## src/rtl/alu_op_sequencer.sv

```systemverilog
// alu_op_sequencer
// Multi-cycle operation controller for the calculator's 8-bit ALU datapath.
// One request (opcode + two unsigned operands) is accepted at a time over a
// valid/ready handshake. Bitwise, add and subtract complete in one EXEC cycle.
// Multiply runs WIDTH shift-and-add steps. The registered result and its flags
// are returned over a second valid/ready handshake.
//
// Ports:
//   clk, rst          rising-edge clock, asynchronous active-high reset
//   req_valid/ready   request handshake (req_ready depends only on state and rst)
//   req_op            000 AND, 001 OR, 010 XOR, 011 ADD, 100 SUB, 101 MUL, others illegal
//   req_a, req_b      WIDTH-bit unsigned operands, sampled only at the accept edge
//   rsp_valid/ready   response handshake; rsp_* are held while rsp_ready is low
//   rsp_result        2*WIDTH-bit result
//   rsp_carry         ADD carry-out / SUB borrow
//   rsp_zero          rsp_result == 0
//   rsp_err           illegal opcode (or MUL when the multiplier is not built)
//   busy              controller is not idle
//
// Build option: define ALU_OP_SEQUENCER_MUL_EN to build the multiplier (MUL state,
// step counter, accumulator). Without it, opcode 101 is treated as illegal.
module alu_op_sequencer #(
  parameter int WIDTH = 8
) (
  input  logic                 clk,
  input  logic                 rst,
  input  logic                 req_valid,
  output logic                 req_ready,
  input  logic [2:0]           req_op,
  input  logic [WIDTH-1:0]     req_a,
  input  logic [WIDTH-1:0]     req_b,
  output logic                 rsp_valid,
  input  logic                 rsp_ready,
  output logic [2*WIDTH-1:0]   rsp_result,
  output logic                 rsp_carry,
  output logic                 rsp_zero,
  output logic                 rsp_err,
  output logic                 busy
);

  localparam logic [2:0] OP_AND = 3'b000;
  localparam logic [2:0] OP_OR  = 3'b001;
  localparam logic [2:0] OP_XOR = 3'b010;
  localparam logic [2:0] OP_ADD = 3'b011;
  localparam logic [2:0] OP_SUB = 3'b100;
`ifdef ALU_OP_SEQUENCER_MUL_EN
  localparam logic [2:0] OP_MUL = 3'b101;
`endif

  localparam logic [2*WIDTH-1:0] RES_ZERO = {(2*WIDTH){1'b0}};

`ifdef ALU_OP_SEQUENCER_MUL_EN
  typedef enum logic [1:0] {
    IDLE = 2'd0,
    EXEC = 2'd1,
    MUL  = 2'd2,
    DONE = 2'd3
  } state_t;
`else
  typedef enum logic [1:0] {
    IDLE = 2'd0,
    EXEC = 2'd1,
    DONE = 2'd3
  } state_t;
`endif

  // Zero flag is always derived from the value actually loaded into rsp_result.
  function automatic logic is_zero(input logic [2*WIDTH-1:0] value);
    is_zero = (value == RES_ZERO);
  endfunction

  state_t                state_r;
  state_t                state_next_s;
  logic                  accept_s;
  logic [2:0]            op_r;
  logic [WIDTH-1:0]      a_r;
  logic [WIDTH-1:0]      b_r;
  logic [WIDTH:0]        add_s;
  logic [WIDTH:0]        sub_s;
  logic [2*WIDTH-1:0]    exec_result_s;
  logic                  exec_carry_s;
  logic                  exec_err_s;

`ifdef ALU_OP_SEQUENCER_MUL_EN
  localparam int STEP_W = (WIDTH > 1) ? $clog2(WIDTH) : 1;
  localparam logic [STEP_W-1:0] STEP_LAST = STEP_W'(WIDTH - 1);

  logic [STEP_W-1:0]     step_r;
  logic [2*WIDTH-1:0]    acc_r;
  logic [2*WIDTH-1:0]    mul_term_s;
  logic [2*WIDTH-1:0]    mul_sum_s;
`endif

  // Ready only in IDLE and never while reset is held; deliberately independent of req_valid.
  assign req_ready = (state_r == IDLE) && !rst;
  assign accept_s  = req_valid && req_ready;

  // State register.
  always_ff @(posedge clk or posedge rst) begin
    if (rst) begin
      state_r <= IDLE;
    end else begin
      state_r <= state_next_s;
    end
  end

  // Next-state logic.
  always_comb begin
    state_next_s = state_r;
    case (state_r)
      IDLE: begin
        if (accept_s) begin
`ifdef ALU_OP_SEQUENCER_MUL_EN
          if (req_op == OP_MUL) begin
            state_next_s = MUL;
          end else begin
            state_next_s = EXEC;
          end
`else
          state_next_s = EXEC;
`endif
        end else begin
          state_next_s = IDLE;
        end
      end
      EXEC: state_next_s = DONE;
`ifdef ALU_OP_SEQUENCER_MUL_EN
      MUL: begin
        if (step_r == STEP_LAST) begin
          state_next_s = DONE;
        end else begin
          state_next_s = MUL;
        end
      end
`endif
      DONE: begin
        if (rsp_ready) begin
          state_next_s = IDLE;
        end else begin
          state_next_s = DONE;
        end
      end
      default: state_next_s = IDLE;
    endcase
  end

  // Single-cycle ALU result from the latched request; anything unrecognised is an error.
  always_comb begin
    add_s         = {1'b0, a_r} + {1'b0, b_r};
    sub_s         = {1'b0, a_r} - {1'b0, b_r};
    exec_result_s = RES_ZERO;
    exec_carry_s  = 1'b0;
    exec_err_s    = 1'b0;
    case (op_r)
      OP_AND: exec_result_s = {{WIDTH{1'b0}}, a_r & b_r};
      OP_OR:  exec_result_s = {{WIDTH{1'b0}}, a_r | b_r};
      OP_XOR: exec_result_s = {{WIDTH{1'b0}}, a_r ^ b_r};
      OP_ADD: begin
        exec_result_s = {{WIDTH{1'b0}}, add_s[WIDTH-1:0]};
        exec_carry_s  = add_s[WIDTH];
      end
      OP_SUB: begin
        // Bit WIDTH of the widened difference is set exactly when a < b.
        exec_result_s = {{WIDTH{1'b0}}, sub_s[WIDTH-1:0]};
        exec_carry_s  = sub_s[WIDTH];
      end
      default: exec_err_s = 1'b1;
    endcase
  end

`ifdef ALU_OP_SEQUENCER_MUL_EN
  // Shift-and-add partial product for the current multiplier bit.
  always_comb begin
    if (b_r[step_r]) begin
      mul_term_s = {{WIDTH{1'b0}}, a_r} << step_r;
    end else begin
      mul_term_s = RES_ZERO;
    end
    mul_sum_s = acc_r + mul_term_s;
  end
`endif

  // Request latch, multiply iteration and response registers.
  always_ff @(posedge clk or posedge rst) begin
    if (rst) begin
      op_r       <= 3'b000;
      a_r        <= {WIDTH{1'b0}};
      b_r        <= {WIDTH{1'b0}};
      rsp_valid  <= 1'b0;
      rsp_result <= RES_ZERO;
      rsp_carry  <= 1'b0;
      rsp_zero   <= 1'b0;
      rsp_err    <= 1'b0;
      busy       <= 1'b0;
`ifdef ALU_OP_SEQUENCER_MUL_EN
      step_r     <= {STEP_W{1'b0}};
      acc_r      <= RES_ZERO;
`endif
    end else begin
      busy <= (state_next_s != IDLE);
      case (state_r)
        IDLE: begin
          if (accept_s) begin
            op_r <= req_op;
            a_r  <= req_a;
            b_r  <= req_b;
`ifdef ALU_OP_SEQUENCER_MUL_EN
            step_r <= {STEP_W{1'b0}};
            acc_r  <= RES_ZERO;
`endif
          end
        end
        EXEC: begin
          rsp_result <= exec_result_s;
          rsp_carry  <= exec_carry_s;
          rsp_zero   <= is_zero(exec_result_s);
          rsp_err    <= exec_err_s;
          rsp_valid  <= 1'b1;
        end
`ifdef ALU_OP_SEQUENCER_MUL_EN
        MUL: begin
          acc_r <= mul_sum_s;
          if (step_r == STEP_LAST) begin
            // Last step: the product goes straight to the response registers.
            step_r     <= {STEP_W{1'b0}};
            rsp_result <= mul_sum_s;
            rsp_carry  <= 1'b0;
            rsp_zero   <= is_zero(mul_sum_s);
            rsp_err    <= 1'b0;
            rsp_valid  <= 1'b1;
          end else begin
            step_r <= step_r + STEP_W'(1);
          end
        end
`endif
        DONE: begin
          if (rsp_ready) begin
            rsp_valid <= 1'b0;
          end
        end
        default: begin
          rsp_valid <= 1'b0;
        end
      endcase
    end
  end

endmodule

```

## config.mk

```make
export PLATFORM = asap7
export DESIGN_NAME = alu_op_sequencer
export DESIGN_NICKNAME = d
export VERILOG_FILES = /design/src/rtl/alu_op_sequencer.sv
export SDC_FILE = /design/constraint.sdc
export NUM_CORES = 1
export LEC_CHECK = 0
export ABC_AREA = 0
export BUFFER_PORTS_ARGS = -buffer_cell BUFx4_ASAP7_75t_R
export CAP_MARGIN = 40
export CORE_MARGIN = 2
export CORE_UTILIZATION = 45
export CORNER = TC
export DETAILED_ROUTE_END_ITERATION = 10
export PLACE_DENSITY_LB_ADDON = 0.05
export SLEW_MARGIN = 20
export SYNTH_ARGS = -nofsm -noshare
export SYNTH_HDL_FRONTEND = slang
export SYNTH_SLANG_ARGS = --single-unit
export TNS_END_PERCENT = 20
```

## constraint.sdc

```tcl
# times in ps, capacitances in fF
create_clock -name clk -period 560 [get_ports clk]
set_clock_uncertainty 20 [all_clocks]
set_input_delay 84 -clock clk [delete_from_list [all_inputs] [get_ports clk]]
set_output_delay 84 -clock clk [all_outputs]
set_load 1 [all_outputs]
```

# --- Word-level counts from Yosys, hierarchy flattened ---
# Index checks and enable logic that the tools add are counted.
# W data, S select, Z words.
totals:
  ramBits: 0
  memories: 0
  latchBits: 0
  mem_bits_ro: 0
  ff_bits: 42
op_classes:
  muxes: 8
  div_mod_pow: 0
  shifts: 0
  mul: 0
  n_reduce_logical: 10
  addsub: 2
  order_cmp: 0
  bitwise_logic: 4
  eq_ne: 7
op_table:
  columns: ["op", "count"]
  rows:
  - ["$pmux W8 S5", 1]
  - ["$logic_not A16 Y1", 1]
  - ["$add A8 B8 Y9", 1]
  - ["$sub A8 B8 Y9", 1]
  - ["$and A8 B8 Y8", 1]
  - ["$or A8 B8 Y8", 1]
  - ["$xor A8 B8 Y8", 1]
  - ["$eq A3 B2 Y1 const B", 2]
  - ["$pmux W2 S3", 1]
  - ["$reduce_or A5 Y1", 1]
  - ["$reduce_and A2 Y1", 2]
  - ["$eq A3 B1 Y1 const B", 1]
  - ["$eq A3 B3 Y1 const B", 1]
  - ["$logic_not A3 Y1", 1]
  - ["$mux W1", 3]
  - ["$pmux W1 S3", 1]
  - ["$eq A2 B1 Y1 const B", 1]
  - ["$eq A2 B2 Y1 const B", 1]
  - ["$logic_and A1 B1 Y1", 2]
  - ["$logic_not A2 Y1", 1]
  - ["$mux W2", 1]
  - ["$ne A2 B2 Y1 const B", 1]
  - ["$pmux W1 S2", 1]
  - ["$reduce_bool A2 Y1", 1]
  - ["2 further kinds", 2]

# --- Logic depth before layout (Yosys ltp) ---
# Gate-level depths: netlist (run 1).
depth:
  depth_word: 6
  mapped_depth: 11
  mapped_depth_nobuf: 10

# --- Worst setup path before layout (run 1) ---
# Ideal clock, no wire load.
synth_path:
  path_kind: "reg2reg"
  from: "register a_r[1]"
  to: "register rsp_zero"
  t_arrival_ps: 367.0
  t_required_ps: 518.6
  path_slack_ps: 151.7
  path_stages_with_launch: 12
  synth_period_minus_slack_ps: 408.3
  n_path_buf: 1
  setup_time_ps: 21.4
  path_cell_list: "DFFASRHQNx1 BUFx3 INVx1 FAx1 MAJx2 MAJx2 XNOR2x2 OA21x2 OA21x2 AND4x1 AND3x1 AO32x2"
synth_via:
  elab_chain_len: 3
synth_rtl:
  columns: ["item", "line", "source"]
  rows:
  - ["from (decl)", "76", "logic [WIDTH-1:0] a_r;"]
  - ["from (signal assigned)", "187", "a_r <= {WIDTH{1'b0}};"]
  - ["from (signal assigned)", "205", "a_r <= req_a;"]
  - ["$sub A8 B8 Y9 (tied with other cells)", "150", "sub_s = {1'b0, a_r} - {1'b0, b_r};"]
  - ["$pmux W8 S5 *", "154", "case (op_r)"]
  - ["$logic_not A16 Y1 *", "69", "is_zero = (value == RES_ZERO);"]
  - ["to (signal assigned)", "216", "rsp_zero <= is_zero(exec_result_s);"]
  - ["to (decl)", "36", "output logic rsp_zero,"]
# Every way passes the cells marked *; elsewhere a longest branch is shown, timed or not.
# A chain may end at the register's enable or synchronous reset.

# --- Worst setup path after layout (run 1) ---
layout_path:
  from: "register a_r[1]"
  to: "register rsp_carry"
layout_via:
  elab_chain_len: 2
layout_rtl:
  columns: ["item", "line", "source"]
  rows:
  - ["$sub A8 B8 Y9 / $add A8 B8 Y9 (equally long branches)", "150, 149", null]
  - ["$pmux W1 S2 *", "154", null]
  - ["to (signal assigned)", "215", "rsp_carry <= exec_carry_s;"]
  - ["to (decl)", "35", "output logic rsp_carry,"]
# Marked as above.

==> results of run 1 <==
==> sequential cells by signal, indices dropped and copies added, names as in the netlist <==
signal,cells
a_r,8
b_r,8
rsp_result,8
op_r,3
state_r,2
rsp_carry,1
rsp_err,1
rsp_valid,1
rsp_zero,1
==> layer usage <==
metal	vias up	track usage (%)	share of wire, %
M2	1408	12.8	44
M6	0	0	0
M1	999	-	-
M4	21	2.38	8.9
M7	-	0	0
M3	128	9.48	45
M5	0	1.17	2.1
==> critical path, delay by kind of cell, from the launching register on <==
family / cells / cell delay [ps]
AO/OA/AOI/OAI: 2 / 39
adder cells (fa/ha/maj): 7 / 228
buffers and inverters: 1 / 34
flip-flops: 1 / 98
==> layout by cell type, fill, tap and decap left out, drive strengths merged <==
master	Yosys	layout
AO221	3	3
XNOR2	13	13
OR3	7	7
OA222	3	3
NOR2	3	3
FA	2	2
BUF	25	44
NAND2	22	22
AOI21	7	7
AO32	1	1
AO21	29	29
OAI21	4	4
AND2	9	9
DFFASRHQN	33	33
TIELO	1	8
OA21	42	42
AO222	1	1
OR2	4	4
AND3	7	7
OA22	2	2
OA33	1	1
MAJ	14	14
AND4	2	2
OA31	1	1
TIEHI	1	33
INV	33	35
XOR2	5	5
OAI22	1	1
OA211	2	2
==> area by class of cell <==
cell class / instances / area (µm²)
multi-input combinational: 185 / 20.4
clock buffer: 6 / 0.539
clock inverter: 2 / 0.160
fill: 458 / 34.8
inverter: 33 / 1.47
sequential: 33 / 12.5
tap: 64 / 1.87
timing repair buffer: 38 / 3.85
tie: 41 / 1.79
==> final timing paths <==
kind / endpoint / slack (ps) / from / cells after the start
hold / removal: state_r[1] / 24 / rsp_ready / 2
setup / recovery: rsp_carry / 125 / a_r[1] / 10
hold reg to reg: rsp_result[0] / 37 / rsp_result[0] / 1
setup reg to reg: rsp_carry / 125 / a_r[1] / 10
min in group asynchronous: rsp_carry / 51 / rst / 3
max in group asynchronous: b_r[0] / 435 / rst / 3
==> power by group <==
group	switching, mW	internal, mW	leakage [nW]	total (mW)
combinational	0.188	0.277	21.9	0.466
clock	0.0260	0.0167	0.759	0.0427
sequential	0.0656	0.125	6.06	0.190
total	0.280	0.419	28.7	0.699
==> per-stage QoR <==
stage	cell area (µm²)	cells
floorplan	38.4	317
global placement	41.9	394
detailed placement	41.9	394
CTS	42.6	402
global route	42.6	402
finish	42.6	402
==> cells by family (layout without fill, tap and decap cells) <==
family	count (synthesis)	after routing	synth area share (%)
AOI/OAI and AO/OA	97	97	28.4
xor gates and xnor gates	18	18	8.03
adders and majority gates	16	16	6.12
buffers and inverters	58	79	10.0
DFF	33	33	34.1
other	2	41	0.238
and+or+nand+nor	54	54	13.1
==> results_dict.tcl, run 1 <==
set metrics [dict create \
    fin_setup_tns_ps 0 \
    crit_chain "INVx1 -> FAx1 -> MAJx2 -> MAJx2 -> MAJx2 -> MAJx2 -> MAJx2 -> MAJx2 -> OAI22x1 -> OA21x2" \
    first_iter_violations 66 \
    die_y_um 13.0 \
    ir_worst_vdd_uv 3300 \
    grt-ovfl-total 0 \
    critPathRequiredTime_ps 579 \
    grt_max_degree 34 \
    yosys-top-cells-count "OA21x2, DFFASRHQNx1, INVx1" \
    dp_hpwl_um 563 \
    cts_root_buffer "BUFx2" \
    fin_ws_ps 125 \
    cp.arrival_ps 454 \
    clock.fmax_mhz 2300 \
    wirelength_um 721 \
    cts_setup_buffers 0 \
    vias_per_cell 6.36 \
    async_flop_share_pct 100 \
    ys_seq_elements 33 \
    final_core_util_pct 55.0 \
    yosys.area.top_type "DFFASRHQNx1" \
    tightest_slew_ps 191 \
    path_clk_slew_ps 36 \
    max_stage_delay_ps 98 \
    synth_area_leaders "DFFASRHQNx1, OA21x2, AO21x1" \
    diodes 0 \
    hp-class "input port to flop" \
    pre_cts_slack_ps 130 \
    crit_fanout 8 \
    slowest_stage "DFFASRHQNx1" \
    wl_m3_um 322 \
    drtAntennaViolNets 0 \
    wl_m4_um 64 \
    path_common_cell "MAJx2" \
    drc 0 \
    worstSetupStartpointType "flop" \
    finalHoldViolCount 0 \
    wl_m2_um 318 \
    nets 362 \
    die_area_um2 170 \
    period_minus_slack_ps 435 \
    synth.most_common_cell "OA21x2" \
    clk_latency_ps 53 \
    htree_levels 2 \
    cts_hold_buf 0 \
    cts_buffers 5 \
    slew_headroom_pct 40.2 \
    synth_top_area_share_pct 34.1 \
    clock_path_buffers 2 \
    place.port_buffers 36 \
    ys.flop_type "DFFASRHQNx1" \
    synth_cell_types 35 \
    drive_gt1_share_pct 42.0 \
    ys.warnings.count 1 \
    end_kind "flop" \
    core_area_um2 77.4 \
    syn_area_um2 36.7 \
    clkSinkCount 33 \
    grt_pass1_vias 2272 \
    whs_ps 23.5 \
    synth.avg_cell_area_um2 0.132 \
    io_pins 45 \
    grtUsageTotal_pct 5.28 \
    worstSetupPathType "flop to flop" \
    wl_per_cell_um 1.79 \
    synthCells 278 \
    post_cts_resized 0 \
    drt-pass1-iter-count 3 \
    drv_slew 0 \
    grt_pass1_wl_um 1160 \
    rsz0062_at_grt "no" \
    setup_viol 0 \
    initial_core_util_pct 47.4 \
    total_power_uw 699 \
    die_w_um 13.0 \
    row_count 32 \
    leakage_nw 28.7 \
    gp_congestion 0.578 \
    status "finished clean" \
    dr_total_vias 2556 \
    power_density_mw_per_mm2 16400 \
    drv_cap 0 \
    finalCritPeriodShare_pct 77.7 \
    syn_to_final_growth_pct 16.1 \
    cts_tree "done" \
    ys_seq_area_share_pct 34.1 \
]
No activity file was read; power rests on OpenSTA's default activity.
==> run 2, diff against run 1 <==
--- a/config.mk
+++ b/config.mk
@@ -5,7 +5,7 @@
 export SDC_FILE = /design/constraint.sdc
 export NUM_CORES = 1
 export LEC_CHECK = 0
-export ABC_AREA = 0
+export ABC_AREA = 1
 export BUFFER_PORTS_ARGS = -buffer_cell BUFx4_ASAP7_75t_R
 export CAP_MARGIN = 40
 export CORE_MARGIN = 2
==> constraint.sdc (replaced) <==
# times in ps, capacitances in fF
create_clock -name clk -period 430 [get_ports clk]
set_clock_uncertainty 20 [all_clocks]
set_input_delay 64.5 -clock clk [delete_from_list [all_inputs] [get_ports clk]]
set_output_delay 64.5 -clock clk [all_outputs]
set_load 1 [all_outputs]
==> run 2 against run 1 <==
Critical path depth increased by 1. Final area increased by 14%. Global-route usage increased by 0.41 points. Count of clock-buffer cells in the layout increased by 1. Critical path type unchanged. Largest cell class unchanged. Final cell count increased by 21%. First-iteration DRC count decreased by 62%. Worst setup slack got worse by 64 ps. Utilization decreased by 1.5 points.
==> results_dict.tcl, run 2 <==
set metrics [dict create \
    status "finished clean" \
    clock_path_buffers 2 \
    die_area_um2 186 \
    grt_max_degree 34 \
    drv_slew 0 \
    drv_cap 0 \
    grt-ovfl-total 0 \
    end_kind "flop" \
    syn_area_um2 41.9 \
    reg.largest.list "a_r (8), b_r (8), rsp_result (8)" \
    drt-pass1-iter-count 4 \
    ys.flop_type "DFFASRHQNx1" \
    wl_per_cell_um 1.68 \
    path_clk_slew_ps 33 \
    worstSetupStartpointType "flop" \
    layout_common_cells "INVx1, NAND2x1, NOR2x1, BUFx4" \
    hp-class "input port to flop" \
    clkSinkCount 33 \
    cts_root_buffer "BUFx2" \
    synth.most_common_cell "INVx1" \
    first_iter_violations 25 \
    r2r-end "rsp_result[6]" \
    max_stage_delay_ps 80 \
    cts_setup_buffers 0 \
    final_common_cell "INVx1" \
    vias_per_cell 5.98 \
    critPathRequiredTime_ps 447 \
    clk_latency_ps 52 \
    drive_gt1_share_pct 20.1 \
    fin_ws_ps 60.6 \
    worstSetupPathType "flop to flop" \
    fillers 547 \
    io_pins 45 \
    crit_chain "NOR2x1 -> FAx1 -> INVx1 -> NAND2x2 -> AOI21x1 -> AOI21x1 -> AND2x2 -> OAI21x1 -> NOR2x1 -> NAND2x1 -> OA21x2" \
    yosys.area.top_type "DFFASRHQNx1" \
    wl_m3_um 390 \
    cts_buffers 5 \
    cts_tree "done" \
    grtUsageTotal_pct 5.68 \
    drtAntennaViolNets 0 \
    rsz0062_at_grt "no" \
    grt_pass1_wl_um 1370 \
    clock.fmax_mhz 2710 \
    dr_total_vias 2919 \
    async_flop_share_pct 100 \
    tightest_slew_ps 107 \
    place.port_buffers 36 \
    slew_headroom_pct 66.5 \
    slowest_stage "DFFASRHQNx1" \
    synth_cell_types 27 \
    initial_core_util_pct 46.4 \
    drc 0 \
    whs_endpoint "a_r[7]" \
    fin_setup_tns_ps 0 \
    period_minus_slack_ps 369 \
    core_area_um2 90.3 \
    finalHoldViolCount 0 \
    syn_to_final_growth_pct 15.4 \
    r2r-start "a_r[0]" \
    grt_pass1_vias 2772 \
    synthCells 356 \
    post_cts_resized 0 \
    die_w_um 13.6 \
    ys_seq_area_share_pct 29.9 \
    wl_m2_um 334 \
    nets 442 \
    finalCritPeriodShare_pct 85.9 \
    r2r_slack_ps 61 \
    cp.arrival_ps 386 \
    whs_path_depth 2 \
    crit_fanout 6 \
    row_count 35 \
    ys.warnings.count 1 \
    wl_m4_um 64 \
    yosys-top-cells-count "INVx1, NAND2x1, NOR2x1" \
    r2r_cells 11 \
    dp_hpwl_um 689 \
    cts_hold_buf 0 \
    wirelength_um 822 \
    setup_viol 0 \
    synth.avg_cell_area_um2 0.118 \
    diodes 0 \
    gp_congestion 0.576 \
    synth_area_leaders "DFFASRHQNx1, NAND2x1, NOR2x1" \
    ys_seq_elements 33 \
    die_y_um 13.6 \
    pre_cts_slack_ps 64.6 \
    htree_levels 2 \
    hp-start "req_a[7]" \
    synth_top_area_share_pct 29.9 \
]
[run 2: cell types whose count changed after synthesis, moves of 6 or more]
cell	before	now
NOR2x1	3	43
OA21x2	42	6
NAND2x1	22	44
OAI21x1	4	25
INVx1	31	51
AOI21x1	7	24
AND3x1	7	21
MAJx2	14	0
BUFx2	15	21
NAND3x1	0	6
[run 2: metrics by stage]
| stage | hold WS [ps] | std cells | area [µm²] | utilization [%] |
|---|---|---|---|---|
| 4_1_cts | 12.1 | 488 | 48.4 | 53.5 |
| 5_1_grt | 10.3 | 488 | 48.4 | 53.5 |
| 2_1_floorplan | 46.7 | 395 | 43.6 | - |
| 6_report | 14.1 | 488 | 48.4 | 53.5 |
| 3_3_place_gp | 49.7 | 480 | 47.7 | 52.8 |
| 3_5_place_dp | 50.0 | 480 | 47.7 | 52.8 |
[run 2: worst max path at each step]
| stage | start | to | slack, ps | cells past startpoint |
|---|---|---|---|---|
| floorplan | rst | a_r[1] | 34 | 7 |
| detailed placement | a_r[0] | rsp_zero | 65 | 11 |
| global placement | a_r[0] | rsp_result[6] | 71 | 11 |
| CTS | a_r[0] | rsp_result[6] | 58 | 11 |
| finish | a_r[0] | rsp_result[6] | 61 | 11 |
| global route | b_r[1] | rsp_zero | 44 | 10 |
[run 2: worst max-delay path: cells and delay by family, from the launching register on]
kind,cells,cell delay (ps)
flip-flops,1,80
buffers and inverters,1,24
AO/OA/AOI/OAI,4,79
adder cells (fa/ha/maj),1,37
AND/OR/NAND/NOR,5,111
[run 2: logic make-up (layout without fill, tap and decap cells)]
group,count (synthesis),after routing,synth area share [%]
simple gates,135,135,30.1
compound gates,93,93,23.7
buf+inv,79,102,10.5
flops,33,33,29.9
xor+xnor,12,12,4.59
fa+ha+maj,2,2,0.974
other cells,2,41,0.209
[run 2: routing by layer]
metal	up-vias	track usage, %	part of all wire, %
M5	0	1.53	4.0
M6	0	0	0
M3	115	11.1	47
M4	26	2.14	7.8
M7	-	0	0
M2	1580	12.9	41
M1	1198	-	-
[run 2: cell type report]
| class | instances | area [µm²] | share of cell area [%] |
|---|---|---|---|
| multi-input cells | 242 | 24.9 | 51.5 |
| clock inverters | 1 | 0.0729 | 0.151 |
| inverters | 54 | 2.41 | 4.97 |
| clock buffers | 7 | 0.612 | 1.27 |
| flip-flops and latches | 33 | 12.5 | 25.9 |
| well taps | 70 | 2.04 | 4.22 |
| tie cells | 41 | 1.79 | 3.71 |
| repair buffers | 40 | 4.02 | 8.32 |
Power of run 2 is not shown: default switching activity piles up to over one toggle a cycle in this logic, so the estimate is an artifact.
==> run 3, diff against run 2 <==
--- a/config.mk
+++ b/config.mk
@@ -8,7 +8,6 @@
 export ABC_AREA = 1
 export BUFFER_PORTS_ARGS = -buffer_cell BUFx4_ASAP7_75t_R
 export CAP_MARGIN = 40
-export CORE_MARGIN = 2
 export CORE_UTILIZATION = 45
 export CORNER = TC
 export DETAILED_ROUTE_END_ITERATION = 10
==> constraint.sdc (replaced) <==
# times in ps, capacitances in fF
create_clock -name clk -period 330 [get_ports clk]
set_clock_uncertainty 20 [all_clocks]
set_input_delay 49.5 -clock clk [delete_from_list [all_inputs] [get_ports clk]]
set_output_delay 49.5 -clock clk [all_outputs]
set_load 1 [all_outputs]
==> run 3 against run 2 <==
Via count up 3.2%. Global-route usage up 2.2 points. Wire length up 0.85%. Non-clock buffer count up 34. Fmax up 13%. Utilization up 3.0 points. Sequential share of layout area down 1.5 points. Final area up 6.1%. Count of clock-buffer cells in the layout unchanged. Register-to-register slack worse by 57 ps. Hold slack worse by 4.9 ps. Critical path depth unchanged. Highest routed layer unchanged.
==> results_dict.tcl, run 3 (synthesized netlist as in run 2, its figures left out) <==
set metrics [dict create \
    status "finished clean" \
    hp-start "req_op[2]" \
    drv_slew 0 \
    core_area_um2 90.8 \
    whs_endpoint "op_r[2]" \
    initial_core_util_pct 46.1 \
    top_layer_used "M5" \
    r2r_slack_ps 3 \
    wl_per_cell_um 1.59 \
    grtUsageTotal_pct 7.89 \
    clock.fmax_mhz 3060 \
    wl_m3_um 411 \
    drive_gt1_share_pct 26.8 \
    r2r_cells 11 \
    reg.largest.list "a_r (8), b_r (8), rsp_result (8)" \
    finalCritPeriodShare_pct 99.0 \
    dp_hpwl_um 691 \
    setup_viol 0 \
    whs_path_depth 3 \
    rsz0062_at_grt "yes" \
    cts_buffers 5 \
    dp.cells 508 \
    htree_levels 2 \
    grt_max_degree 34 \
    dr_total_vias 3012 \
    die_y_um 11.6 \
    final_core_util_pct 56.5 \
    slew_headroom_pct 63.6 \
    path_clk_slew_ps 35 \
    final_common_cell "INVx1" \
    gp_congestion 0.559 \
    cts_root_buffer "BUFx2" \
    place.port_buffers 36 \
    layout.cells.non_filler 522 \
    clk_latency_ps 53 \
    row_count 35 \
    drtAntennaViolNets 0 \
    cts_tree "done" \
    vias_per_cell 5.77 \
    period_minus_slack_ps 327 \
    fin_setup_tns_ps 0 \
    grt_pass1_vias 2958 \
    drc 0 \
    hp-class "input port to flop" \
    drt-pass1-iter-count 4 \
    first_iter_violations 32 \
    clock_path_buffers 2 \
    r2r-start "a_r[0]" \
    end_kind "flop" \
    worstSetupStartpointType "flop" \
    grt-ovfl-total 0 \
    cp.arrival_ps 346 \
    drv_cap 0 \
    finalHoldViolCount 0 \
    syn_to_final_growth_pct 22.5 \
    grt_pass1_wl_um 1370 \
    r2r-end "rsp_result[6]" \
    wl_m2_um 322 \
    critPathRequiredTime_ps 349 \
    die_area_um2 136 \
    wl_m4_um 70 \
    wirelength_um 829 \
    diodes 0 \
    worstSetupPathType "flop to flop" \
    die_w_um 11.6 \
    tightest_slew_ps 117 \
    nets 476 \
    design_area_um2 51.3 \
    io_pins 45 \
    clkSinkCount 33 \
    layout_common_cells "INVx1, NAND2x1, NOR2x1, BUFx4, BUFx3" \
    crit_fanout 3 \
    place_area_um2 50.1 \
]
==> run 3: area by class of cell <==
class,count,area [µm²]
well taps,70,2.04
inverters,54,2.45
clock buffers,7,0.612
multi-input cells,242,24.9
clock inverters,1,0.0729
flip-flops and latches,33,12.5
fillers,551,39.5
tie cells,41,1.79
repair buffers,74,6.94
==> run 3: worst max path at each step <==
stage,start,to,slack (ps),depth (start not counted)
after floorplan,a_r[1],rsp_result[6],-21,12
after global placement,a_r[0],rsp_zero,6,13
after detailed placement,a_r[0],rsp_zero,3,13
after CTS,b_r[0],rsp_zero,0.2,12
after global routing,a_r[0],rsp_zero,-14,13
final,a_r[0],rsp_result[6],3,11
==> run 3: what timing repair did <==
action | CTS | global route
cloned | 0 | 0
resized for setup | 0 | 2
hold buffers | 2 | 2
pin swaps | 0 | 8
endpoints found under the setup margin | 1 | 2
setup buffers | 1 | 1
hold endpoints to repair | 2 | 2
==> run 3: metrics by stage <==
stage	hold WS, ps	setup slack (ps)
floorplan	37.4	-20.7
global placement	49.6	6.07
detailed placement	50.1	2.72
CTS	0.204	0.245
global route	5.75	-13.6
finish	9.11	3.36
==> run 3: routing by layer <==
metal | vias up | track usage (%)
M1 | 1266 | -
M2 | 1585 | 17.6
M3 | 138 | 16.4
M4 | 23 | 2.51
M5 | 0 | 1.81
M6 | 0 | 0
M7 | - | 0
==> run 3: worst max-delay path, cell delays in order (launching register included) <==
cell and delay (ps):
DFFASRHQNx1 73, NOR2x1 24, FAx1 32, INVx1 22
NAND2x2 16, AOI21x1 18, AOI21x1 23, OAI21x1 14
OAI21x1 16, NOR2x1 18, NAND2x1 13, OA21x2 23
Power of run 3 is left out for the same reason.
